--- src/rtl/exe_wb_pipe.sv ---
// Execute-to-writeback result pipeline: DEPTH-stage shift register feeding the
// regfile write port, with stall, selective flush and NREAD forwarding ports.
// Define EXE_WB_PIPE_BYPASS_EN to also forward the incoming result in the same cycle.
module exe_wb_pipe #(
  parameter int XLEN         = 32,
  parameter int DEPTH        = 3,
  parameter int NREAD        = 2,
  parameter int FLUSH_STAGES = 0
) (
  input  logic                         clk,
  input  logic                         rst,
  input  logic                         stall,
  input  logic                         flush,
  input  logic                         in_we,
  input  logic [4:0]                   in_rd_a,
  input  logic [XLEN-1:0]              in_rd_d,
  input  logic [NREAD*5-1:0]           q_rs_a,
  output logic [NREAD-1:0]             q_hit,
  output logic [NREAD*XLEN-1:0]        q_d,
  output logic                         rf_rd_e,
  output logic [4:0]                   rf_rd_a,
  output logic [XLEN-1:0]              rf_rd_i,
  output logic [$clog2(DEPTH+1)-1:0]   occ
);

  localparam int OCCW = $clog2(DEPTH + 1);

  logic [DEPTH-1:0] vld_q, vld_d;
  logic [4:0]       a_q [DEPTH];
  logic [4:0]       a_d [DEPTH];
  logic [XLEN-1:0]  d_q [DEPTH];
  logic [XLEN-1:0]  d_d [DEPTH];

  logic             cap_s;
  logic [4:0]       rs_s;
  logic             hit_s;
  logic             m_s;
  logic [XLEN-1:0]  dat_s;
  logic [OCCW-1:0]  occ_s;

  // Next-state: hold on stall, otherwise shift toward the tail; flush clears the youngest stages last.
  always_comb begin
    cap_s = in_we & (in_rd_a != 5'd0) & ~stall & ~flush;
    vld_d = vld_q;
    a_d   = a_q;
    d_d   = d_q;
    if (stall) begin
      vld_d = vld_q;
    end else begin
      for (int s = DEPTH - 1; s >= 1; s--) begin
        vld_d[s] = vld_q[s-1];
        a_d[s]   = a_q[s-1];
        d_d[s]   = d_q[s-1];
      end
      vld_d[0] = cap_s;
      a_d[0]   = in_rd_a;
      d_d[0]   = in_rd_d;
    end
    for (int s = 0; s < DEPTH; s++) begin
      vld_d[s] = vld_d[s] & ~(flush & (s < FLUSH_STAGES));
    end
  end

  // Stage registers.
  always_ff @(posedge clk) begin
    if (rst) begin
      vld_q <= '0;
      for (int s = 0; s < DEPTH; s++) begin
        a_q[s] <= 5'd0;
        d_q[s] <= '0;
      end
    end else begin
      vld_q <= vld_d;
      a_q   <= a_d;
      d_q   <= d_d;
    end
  end

  // Forwarding lookup: scanning tail-to-head lets the youngest match win.
  always_comb begin
    q_hit = '0;
    q_d   = '0;
    rs_s  = 5'd0;
    hit_s = 1'b0;
    m_s   = 1'b0;
    dat_s = '0;
    for (int i = 0; i < NREAD; i++) begin
      rs_s  = q_rs_a[5*i +: 5];
      hit_s = 1'b0;
      dat_s = '0;
      for (int s = DEPTH - 1; s >= 0; s--) begin
        m_s   = vld_q[s] & (a_q[s] == rs_s) & (rs_s != 5'd0);
        hit_s = hit_s | m_s;
        dat_s = m_s ? d_q[s] : dat_s;
      end
`ifdef EXE_WB_PIPE_BYPASS_EN
      m_s   = in_we & (in_rd_a != 5'd0) & ~flush & (in_rd_a == rs_s);
      hit_s = hit_s | m_s;
      dat_s = m_s ? in_rd_d : dat_s;
`endif
      q_hit[i]           = hit_s;
      q_d[XLEN*i +: XLEN] = dat_s;
    end
  end

  // Regfile write port and occupancy, straight from the stage registers.
  always_comb begin
    rf_rd_e = vld_q[DEPTH-1] & ~stall;
    rf_rd_a = a_q[DEPTH-1];
    rf_rd_i = d_q[DEPTH-1];
    occ_s   = '0;
    for (int s = 0; s < DEPTH; s++) begin
      occ_s = occ_s + OCCW'(vld_q[s]);
    end
    occ = occ_s;
  end

endmodule

--- config.mk ---
export PLATFORM = asap7
export DESIGN_NAME = exe_wb_pipe
export DESIGN_NICKNAME = d
export VERILOG_FILES = /design/src/rtl/exe_wb_pipe.sv
export SDC_FILE = /design/constraint.sdc
export NUM_CORES = 1
export LEC_CHECK = 0
export BUFFER_PORTS_ARGS = -buffer_cell BUFx2_ASAP7_75t_R
export CORE_UTILIZATION = 55
export CORNER = BC
export CTS_CLUSTER_SIZE = 14
export DETAILED_ROUTE_END_ITERATION = 7
export PLACE_DENSITY = 0.81
export SYNTH_ARGS = -nofsm -noshare
export SYNTH_HDL_FRONTEND = slang
export SYNTH_SLANG_ARGS = --single-unit
export TNS_END_PERCENT = 100
--- constraint.sdc ---
# times in ps, capacitances in fF
create_clock -name clk -period 290 [get_ports clk]
set_input_delay 58 -clock clk [delete_from_list [all_inputs] [get_ports clk]]
set_output_delay 58 -clock clk [all_outputs]
set_load 2 [all_outputs]
* Yosys cells after proc, flatten, opt, wreduce, memory -nomap -nowiden *
Index checks and enable logic that the tools add are counted.

word-level totals
  flip-flop bits (word level) = 114
  input port bits = 52
  output and inout port bits = 106
  word-level logic and storage cells = 46

operators by class
  add/subtract/negate cells = 2
  equal/unequal tests = 6
  multiplexer cells = 6
  bitwise logic cells = 22
  reductions and logical operators = 3

operator list
  cell               count
  $mux 32            6
  $eq 5x5->1         6
  $and 1x1->1        16
  $reduce_bool 5->1  3
  $or 1x1->1         4
  $add 1x1->2        1
  $add 2x1->2        1
  $not 1->1          2

* Logic depth before layout (Yosys ltp) *
Gate-level depths: netlist of the first run.

  depth in word-level cells = 6
  depth in mapped cells = 8
  depth with buffers taken out = 5

* Worst setup path after synthesis of the first run *
No wires, ideal clock.

  kind = input port to output port
  start = input port q_rs_a[7]
  end = output port q_hit[1]
  arrival = 208.5 ps
  data required time = 232.0 ps
  setup slack = 23.5 ps
  cell stages on the path = 6
  path buffers = 2
  path through = OR5x2 -> OA211x2 -> AND2x2 -> BUFx6f -> OR3x1 -> BUFx2

between the ends
  longest elaborated chain between the ends = 5
  elaborated cells on any way between the ends = 12
  classes of those cells = eq/ne (3); bitwise (8); reduce/logical (1)

RTL lines
  what                      RTL line  text
  start: declaration        17        input logic [NREAD*5-1:0] q_rs_a,
  $eq 5x5->1                92        m_s = vld_q[s] & (a_q[s] == rs_s) & (rs_s != 5'd0);
  $and 1x1->1 (2 in a row)  92
  $or 1x1->1                93        hit_s = hit_s | m_s;
  $or 1x1->1 (*)            93
  end: declaration          18        output logic [NREAD-1:0] q_hit,

Mark *: on every way between the ends. The rest lies on a longest branch, timed or not.

* Final worst setup path of the first run *
  start = register a_q, in the netlist rf_rd_a[2]
  end = output port q_d[52]

between the ends
  longest elaborated chain between the ends = 6

RTL lines
  what                              RTL line  text
  start: declaration                29        logic [4:0] a_q [DEPTH];
  start signal: indexed assignment  69        a_q[s] <= 5'd0;
  start signal: assignment          74        a_q <= a_d;
  $eq 5x5->1                        92
  $and 1x1->1 (2 in a row)          92
  $mux 32 (3 in a row)              94        dat_s = m_s ? d_q[s] : dat_s;
  end: declaration                  19        output logic [NREAD*XLEN-1:0] q_d,

No other way between the ends.

==> qor.csv, run 1 <==
metric,value,unit
min_path_cells,3,
finalCritPeriodShare,110,%
ys_types,34,
slew_violations,0,
yosysWarnings,1,
fmax,3.13,GHz
netlist_area,101,µm²
syn_nets,858,
grt_pass1_vias,7500,
synth_flop_cell,DFFHQNx1,
die_area,242,µm²
drive_above_1_share,55.2,%
htreeDepth,4,
die_h,15.5,µm
worst_slack,-29.0,ps
rows,49,
track_usage,12.2,%
die_w,15.5,µm
finalSetupViolCount,66,
cts_tree,done,
finalPower,0.00169,W
place_hpwl,1.72,mm
gr-total-overflow,0,
drc,0,
routed_wl,2.53,mm
dp_cells,1007,
clockRootBuffer,BUFx4,
layout.nets,1003,
r2r_end,vld_q[2],
synth_area_per_cell,0.125,µm²
synth_top_area_share,32.9,%
io_buffer_count,157,
hold_end,d_q[64],
final_cells,1059,
min_period,319,ps
ir_drop,0.00477,V
rr_worst_depth,3,
nFillCells,921,
hp-start,in_rd_d[0],
violations,setup timing,
core,179,µm²
num_antenna_cells,0,
via_per_inst,7.84,
drt-initial-drc-count,254,
firstDrtPassIters,4,
cts_num_sinks,114,
power_density,13900,nW/µm²
grt_first_pass_wirelength,3.78,mm
arrival,261,ps
hold_violations,0,
critPathKind,reg -> out,
syn2layout_area_growth,21.0,%
fin_skew,2.92,ps
synthCells,805,
clk_path_buf_depth,2,
pre_cts_slack,-4.57,ps
synthTopCellsByCount,"DFFHQNx1, OA211x2, BUFx2",
clk_pin_slew,11,ps
routabilityCongestion,0.582,
routedWlPerCell,2.39,µm
holdCritPathClass,in -> reg,
r2r_setup_slack,173,ps
worst_slew_pin_slew,148,ps
ys_ff_latch,114,
numCtsBuffers,17,
start_util,56.5,%
yosysSeqAreaShare,32.9,%
relSlewSlack,53.9,%
rr_startpoint,vld_q[1],
p_leak,91.2,nW
async_flop_share,0,%
yosysMostFrequentCell,DFFHQNx1,
grt_max_degree,70,
grt_setup_unrepaired,yes,
ios,158,
max_cap_violations,0,
hold_slack,23.2,ps
status,finished with violations,
ant_nets,0,
start_kind,register,
clk_latency,62,ps
worstPathMaxFanout,16,
end_kind,output port,
required,232,ps
num_vias,8300,
synth_area_leaders,"DFFHQNx1, OA211x2, AOI22x1, NAND2x1, BUFx2",
synth_area_leader_cell,DFFHQNx1,
-- area by class of cell --
class	count	area, µm²	area share, %
clock inverters	1	0.0729	0.0597
well taps	98	2.86	2.34
repair buffers	234	21.1	17.3
flip-flops and latches	114	33.3	27.3
clock buffers	29	5.29	4.33
inverters	85	3.76	3.08
multi-input cells	498	55.7	45.6
-- power by group --
group	switching (W)	internal, W
Clock	0.000245	0.000500
Sequential	0.0000458	0.000637
Combinational	0.000122	0.000142
-- per-layer routing --
layer  wire length [µm]  global-route usage (%)
M5                   79                    3.51
M7                    0                       0
M6                    0                       0
M4                  300                    3.65
M3                 1240                    24.6
M2                  907                    27.8
-- stage by stage --
stage / TNS, ps / instance area (µm²) / utilization (%)
floorplan: 0 / 101 / -
global placement: -120 / 113 / 63.1
detailed placement: -141 / 113 / 63.1
CTS: -1555 / 121 / 67.9
global route: -2120 / 122 / 68.4
finish: -1674 / 122 / 68.4
-- sequential cells by signal, indices dropped and copies added, names as in the netlist --
| signal | flops |
|---|---|
| d_q | 64 |
| rf_rd_i | 32 |
| a_q | 10 |
| rf_rd_a | 5 |
| vld_q | 3 |
-- critical path, cell delays in order (launching register included) --
cell,delay [ps]
DFFHQNx1,45
XOR2x2,32
NAND3x1,8
OR4x1,32
BUFx6f,20
OR3x1,25
AOI22x1,12
BUFx3,16
-- how the worst max path moves through the flow --
stage,start,to,slack (ps),cells past startpoint
after floorplan,q_rs_a[7],q_hit[1],24,6
after global placement,q_rs_a[3],q_d[10],-4,9
after detailed placement,q_rs_a[3],q_d[6],-5,9
after CTS,a_q[14],q_d[3],-26,7
after global routing,rf_rd_a[2],q_d[48],-35,7
final,rf_rd_a[2],q_d[52],-29,7
-- timing repair --
item	in CTS	in global routing
gates resized for setup	80	14
pin swaps	11	10
endpoints found under the setup margin	66	66
hold buffers	0	0
cloned	2	3
setup buffers	16	2
-- cells in the final DEF, fill, tap and decap left out, types with 3 or more instances in the layout --
master / instances
DFFHQNx2: 5
AND2x2: 3
XOR2x2: 22
OA21x2: 61
BUFx6f: 26
AND4x1: 3
INVx1: 83
DFFHQNx1: 109
OR2x2: 37
NOR2x1: 3
NOR3x1: 3
BUFx10: 18
BUFx3: 106
BUFx12: 6
NAND2x1: 80
NAND3x1: 3
OA31x2: 3
NAND2x2: 3
BUFx4f: 6
OR5x1: 7
OR3x1: 68
BUFx2: 99
OA211x2: 113
OR3x2: 3
XNOR2x2: 5
AOI22x1: 61
-- kinds of logic (layout without fill, tap and decap cells) --
group                    after synthesis  in the layout  synth area share [%]
adder cells (fa/ha/maj)                1              1                 0.202
AND/OR/NAND/NOR                      225            226                  20.8
flip-flops                           114            114                  32.9
buffers and inverters                194            349                  12.4
AO/OA/AOI/OAI                        243            243                  29.2
XOR/XNOR                              28             28                  4.46
No activity file was read; power rests on OpenSTA's default activity.
==> inputs of run 2 (changes only) <==
--- a/config.mk
+++ b/config.mk
@@ -5,12 +5,13 @@
 export SDC_FILE = /design/constraint.sdc
 export NUM_CORES = 1
 export LEC_CHECK = 0
+export ABC_AREA = 1
 export BUFFER_PORTS_ARGS = -buffer_cell BUFx2_ASAP7_75t_R
 export CORE_UTILIZATION = 55
 export CORNER = BC
 export CTS_CLUSTER_SIZE = 14
 export DETAILED_ROUTE_END_ITERATION = 7
-export PLACE_DENSITY = 0.81
+export PLACE_DENSITY = 0.8
 export SYNTH_ARGS = -nofsm -noshare
 export SYNTH_HDL_FRONTEND = slang
 export SYNTH_SLANG_ARGS = --single-unit
==> qor.csv, run 2 <==
metric,value,unit
status,finished with violations,
violations,setup timing,
hold_slack,16.8,ps
cp_slowest_stage_delay,48,ps
fmax,3.15,GHz
p_leak,94.6,nW
most-common-layout-cells,"AOI21x1, NAND2x1, BUFx2, DFFHQNx1, OA21x2",
slew_violations,0,
routed_wl,2.72,mm
clk_pin_slew,12,ps
r2r_end,a_q[8],
clk_latency,61,ps
netlist_area,118,µm²
largest_reg_flops,64,
hold_end,d_q[71],
hold_violations,0,
num_antenna_cells,0,
drc,0,
min_period,317,ps
syn_nets,1042,
yosysSeqAreaShare,28.2,%
ys_types,30,
die_h,16.6,µm
yosysWarnings,1,
fin_skew,3.76,ps
firstDrtPassIters,3,
finalCritPeriodShare,109,%
cts_tree,done,
pre_cts_slack,-6.00,ps
end_kind,output port,
syn2layout_area_growth,18.4,%
power_density,13500,nW/µm²
grt_pass1_vias,8309,
routabilityCongestion,0.550,
arrival,259,ps
synth_flop_cell,DFFHQNx1,
layout_commonest_cell,AOI21x1,
start_util,56.5,%
synthTopCellsByCount,"NAND2x1, AOI21x1, DFFHQNx1",
gr-total-overflow,0,
via_per_inst,7.23,
top_register,d_q,
ios,158,
synth_area_leaders,"DFFHQNx1, AOI21x1, NAND2x1, OA21x2, BUFx2",
hp-start,in_rd_d[7],
start_kind,register,
clk_path_buf_depth,2,
drive_above_1_share,43.8,%
core,209,µm²
ys_ff_latch,114,
track_usage,11.8,%
holdCritPathClass,in -> reg,
grt_max_degree,86,
die_area,277,µm²
grt_setup_unrepaired,yes,
finalSetupViolCount,66,
r2r_setup_slack,178,ps
fin_util,66.9,%
required,232,ps
rr_startpoint,a_q[13],
yosysMostFrequentCell,NAND2x1,
die_w,16.6,µm
synth_area_leader_cell,DFFHQNx1,
grt_first_pass_wirelength,4.22,mm
synthCells,989,
numCtsBuffers,17,
worst_slew_pin_slew,158,ps
max_cap_violations,0,
drt-initial-drc-count,131,
synth_top_area_share,28.2,%
place_hpwl,1.89,mm
cts_num_sinks,114,
synth_area_per_cell,0.119,µm²
worstPathMaxFanout,20,
tns,-1506,ps
routedWlPerCell,2.21,µm
critPathKind,reg -> out,
cp_slowest_cell,DFFHQNx2,
rows,53,
ir_drop,0.00628,V
io_buffer_count,157,
rr_worst_depth,4,
worst_slack,-27.0,ps
min_path_cells,2,
clockRootBuffer,BUFx4,
layout.nets,1164,
relSlewSlack,50.7,%
htreeDepth,4,
num_vias,8898,
path_cells,XNOR2x2 > NOR2x1 > NAND2x2 > NOR2x2 > BUFx12f > NOR2x1 > OAI21x1 > NAND2x1 > BUFx2,
ant_nets,0,
critPathMostFrequentCell,NOR2x1,
async_flop_share,0,%
## run 2: metal layers
metal  up-vias  GRT usage, %  routed length, µm
M3         546          24.9               1380
M2        4816          26.0                965
M5           0          2.81                 80
M7           -             0                  0
M1        3426             -                  -
M4         110          3.35                295
M6           0             0                  0
## run 2: where the power goes
| part | internal, W | switching (W) | total [W] | leakage (nW) |
|---|---|---|---|---|
| combinational | 0.000148 | 0.000171 | 0.000320 | 70.1 |
| clock | 0.000614 | 0.000264 | 0.000878 | 6.16 |
| sequential | 0.000637 | 0.0000472 | 0.000685 | 18.4 |
## run 2: what timing repair did
| action | in CTS | in global routing |
|---|---|---|
| cloned | 9 | 1 |
| pin swaps | 19 | 13 |
| hold buffers | 0 | 0 |
| gates resized for setup | 87 | 19 |
| setup buffers | 9 | 2 |
| setup endpoints to repair | 66 | 66 |
## run 2: how the worst max path moves through the flow
| stage | start | endpoint | slack, ps |
|---|---|---|---|
| after floorplan | q_rs_a[9] | q_d[58] | 22 |
| after global placement | q_rs_a[6] | q_d[55] | -4 |
| after detailed placement | q_rs_a[6] | q_d[60] | -6 |
| after CTS | a_q[13] | q_d[60] | -27 |
| after global routing | a_q[13] | q_d[50] | -36 |
| final | a_q[13] | q_d[61] | -27 |
## run 2: logic make-up after synthesis
kind of cell / count (synthesis) / synth area share (%)
buffers and inverters: 213 / 11.5
xor gates and xnor gates: 21 / 2.87
and+or+nand+nor: 305 / 26.1
adders and majority gates: 1 / 0.173
DFF: 114 / 28.2
AOI/OAI and AO/OA: 335 / 31.2
## run 2: through the flow
step,cells,cell area [µm²],total power (W)
final,1230,140,0.00188
after global routing,1230,140,0.00192
after CTS,1229,139,0.00188
after detailed placement,1179,128,0.00100
after global placement,1179,128,0.00100
after floorplan,989,118,0.000954
## run 2: area by class of cell
cell class / instances / area, µm²
sequential: 114 / 33.3
inverter: 99 / 4.49
clock inverter: 2 / 0.146
timing repair buffer: 217 / 19.8
clock buffer: 30 / 6.34
fill: 1120 / 69.1
tap: 106 / 3.09
multi-input combinational: 662 / 72.4
## run 2: critical path, delay by kind of cell (launching register included)
| family | cells | cell delay, ps |
|---|---|---|
| buffers and inverters | 2 | 36 |
| DFF | 1 | 48 |
| xor gates and xnor gates | 1 | 25 |
| and+or+nand+nor | 5 | 68 |
| AOI/OAI and AO/OA | 1 | 9 |
==> inputs of run 3 (changes only) <==
==> constraint.sdc (replaced) <==
# times in ps, capacitances in fF
create_clock -name clk -period 290 [get_ports clk]
set_input_delay 29 -clock clk [delete_from_list [all_inputs] [get_ports clk]]
set_output_delay 29 -clock clk [all_outputs]
set_load 2 [all_outputs]
==> qor.csv, run 3 (same netlist as run 2, synthesis figures left out) <==
metric,value,unit
drive_above_1_share,46.8,%
grt_max_degree,69,
die_area,277,µm²
top_register,d_q,
fin_skew,3.22,ps
route.m4.wl,262,µm
io_buffer_count,157,
rows,53,
end_kind,output port,
drc,0,
hp-start,in_rd_a[1],
worstPathMaxFanout,35,
place_hpwl,1.75,mm
violations,setup timing,
status,finished with violations,
power_density,12600,nW/µm²
num_antenna_cells,0,
firstDrtPassIters,4,
relSlewSlack,68.4,%
r2r_setup_slack,177,ps
numCtsBuffers,17,
min_period,303,ps
clk_pin_slew,12,ps
switchingPower,0.000488,W
layout_commonest_cell,BUFx2,
routed_wl,2.61,mm
critPathKind,reg -> out,
pre_cts_slack,43.9,ps
clockRootBuffer,BUFx4,
cts_num_sinks,114,
finalCritPeriodShare,105,%
grt_pass1_vias,8244,
worst_slack,-13.5,ps
p_clk_share,43.0,%
ir_drop,0.00539,V
grt_setup_unrepaired,yes,
nFillCells,1060,
seqPwrFrac,38.4,%
hold_violations,0,
slew_violations,0,
syn2layout_area_growth,19.6,%
start_util,56.5,%
required,261,ps
ios,158,
track_usage,11.5,%
start_kind,register,
gr-total-overflow,0,
tns,-81.8,ps
drt-initial-drc-count,89,
power.internal,0.00129,W
htreeDepth,4,
min_path_cells,4,
fmax,3.30,GHz
largest_reg_flops,64,
most-common-layout-cells,"BUFx2, AOI21x1, NAND2x1, DFFHQNx1, OA21x2",
routabilityCongestion,0.531,
grt_first_pass_wirelength,4.14,mm
clk_latency,61,ps
wl_m2,974,µm
die_h,16.6,µm
hold_end,a_q[11],
rr_startpoint,a_q[13],
core,209,µm²
finalSetupViolCount,10,
p_leak,92.4,nW
holdCritPathClass,in -> reg,
routedWlPerCell,2.05,µm
p_sw_share,27.4,%
ant_nets,0,
die_w,16.6,µm
rr_worst_depth,4,
arrival,274,ps
wl_m3,1.29,mm
num_vias,8949,
via_per_inst,7.03,
layout.nets,1207,
worst_slew_pin_slew,101,ps
combPwrFrac,18.6,%
cts_tree,done,
clk_path_buf_depth,2,
max_cap_violations,0,
r2r_end,a_q[8],
run 3: power groups by stage:
stage | combinational [W] | sequential [W] | clock [W]
after floorplan | 0.000260 | 0.000694 | 0
after global placement | 0.000298 | 0.000698 | 0
after detailed placement | 0.000300 | 0.000699 | 0
after CTS | 0.000322 | 0.000683 | 0.000768
after global routing | 0.000345 | 0.000687 | 0.000789
final | 0.000331 | 0.000684 | 0.000765
run 3: layout make-up:
cell class | instances | area (µm²) | share of cell area, %
flip-flops and latches | 114 | 33.3 | 23.6
multi-input cells | 663 | 73.5 | 52.1
inverters | 99 | 4.46 | 3.16
clock buffers | 27 | 5.15 | 3.65
clock inverters | 5 | 0.408 | 0.290
well taps | 106 | 3.09 | 2.19
repair buffers | 259 | 21.2 | 15.0
run 3: per-stage QoR:
step | cells | hold WS [ps] | instance area (µm²) | util [%] | power (W)
4_1_cts | 1262 | 0.109 | 137 | 65.7 | 0.00177
6_report | 1273 | 6.78 | 141 | 67.6 | 0.00178
3_5_place_dp | 1164 | 35.3 | 126 | 60.4 | 0.000999
5_1_grt | 1273 | 2.78 | 141 | 67.6 | 0.00182
3_3_place_gp | 1164 | 35.0 | 126 | 60.4 | 0.000996
2_1_floorplan | 989 | 33.8 | 118 | - | 0.000954
run 3: what timing repair did:
| item | 4_1_cts | 5_1_grt |
|---|---|---|
| endpoints found under the hold margin | 41 | 7 |
| cloned | 1 | 0 |
| hold buffers | 64 | 7 |
| gates resized for setup | 19 | 69 |
| setup buffers | 1 | 4 |
| endpoints found under the setup margin | 48 | 65 |
| pin swaps | 2 | 18 |
run 3: worst max path at each step:
stage | slack [ps] | endpoint | start
after floorplan | 71 | q_d[58] | rf_rd_a[2]
after global placement | 47 | q_d[50] | q_rs_a[6]
after detailed placement | 44 | q_d[45] | q_rs_a[6]
after CTS | -1 | q_d[32] | a_q[10]
after global routing | -25 | q_d[20] | a_q[12]
final | -13 | q_d[17] | a_q[12]
run 3: worst max-delay path, cell delays in order, from the launching register on:
cell      delay, ps
DFFHQNx1         43
BUFx3            18
NOR2x1            8
AOI211x1         11
NAND2x1          18
NOR2x2           16
BUFx12f          19
AND2x4           30
AOI21x1           9
BUFx2            16
run 3: per-layer routing:
layer	GRT usage, %	part of all wire [%]	vias to the layer above
M4	3.07	10	103
M2	26.7	37	4785
M5	2.77	3.1	0
M7	0	0	-
M6	0	0	0
M1	-	-	3513
M3	23.4	50	548
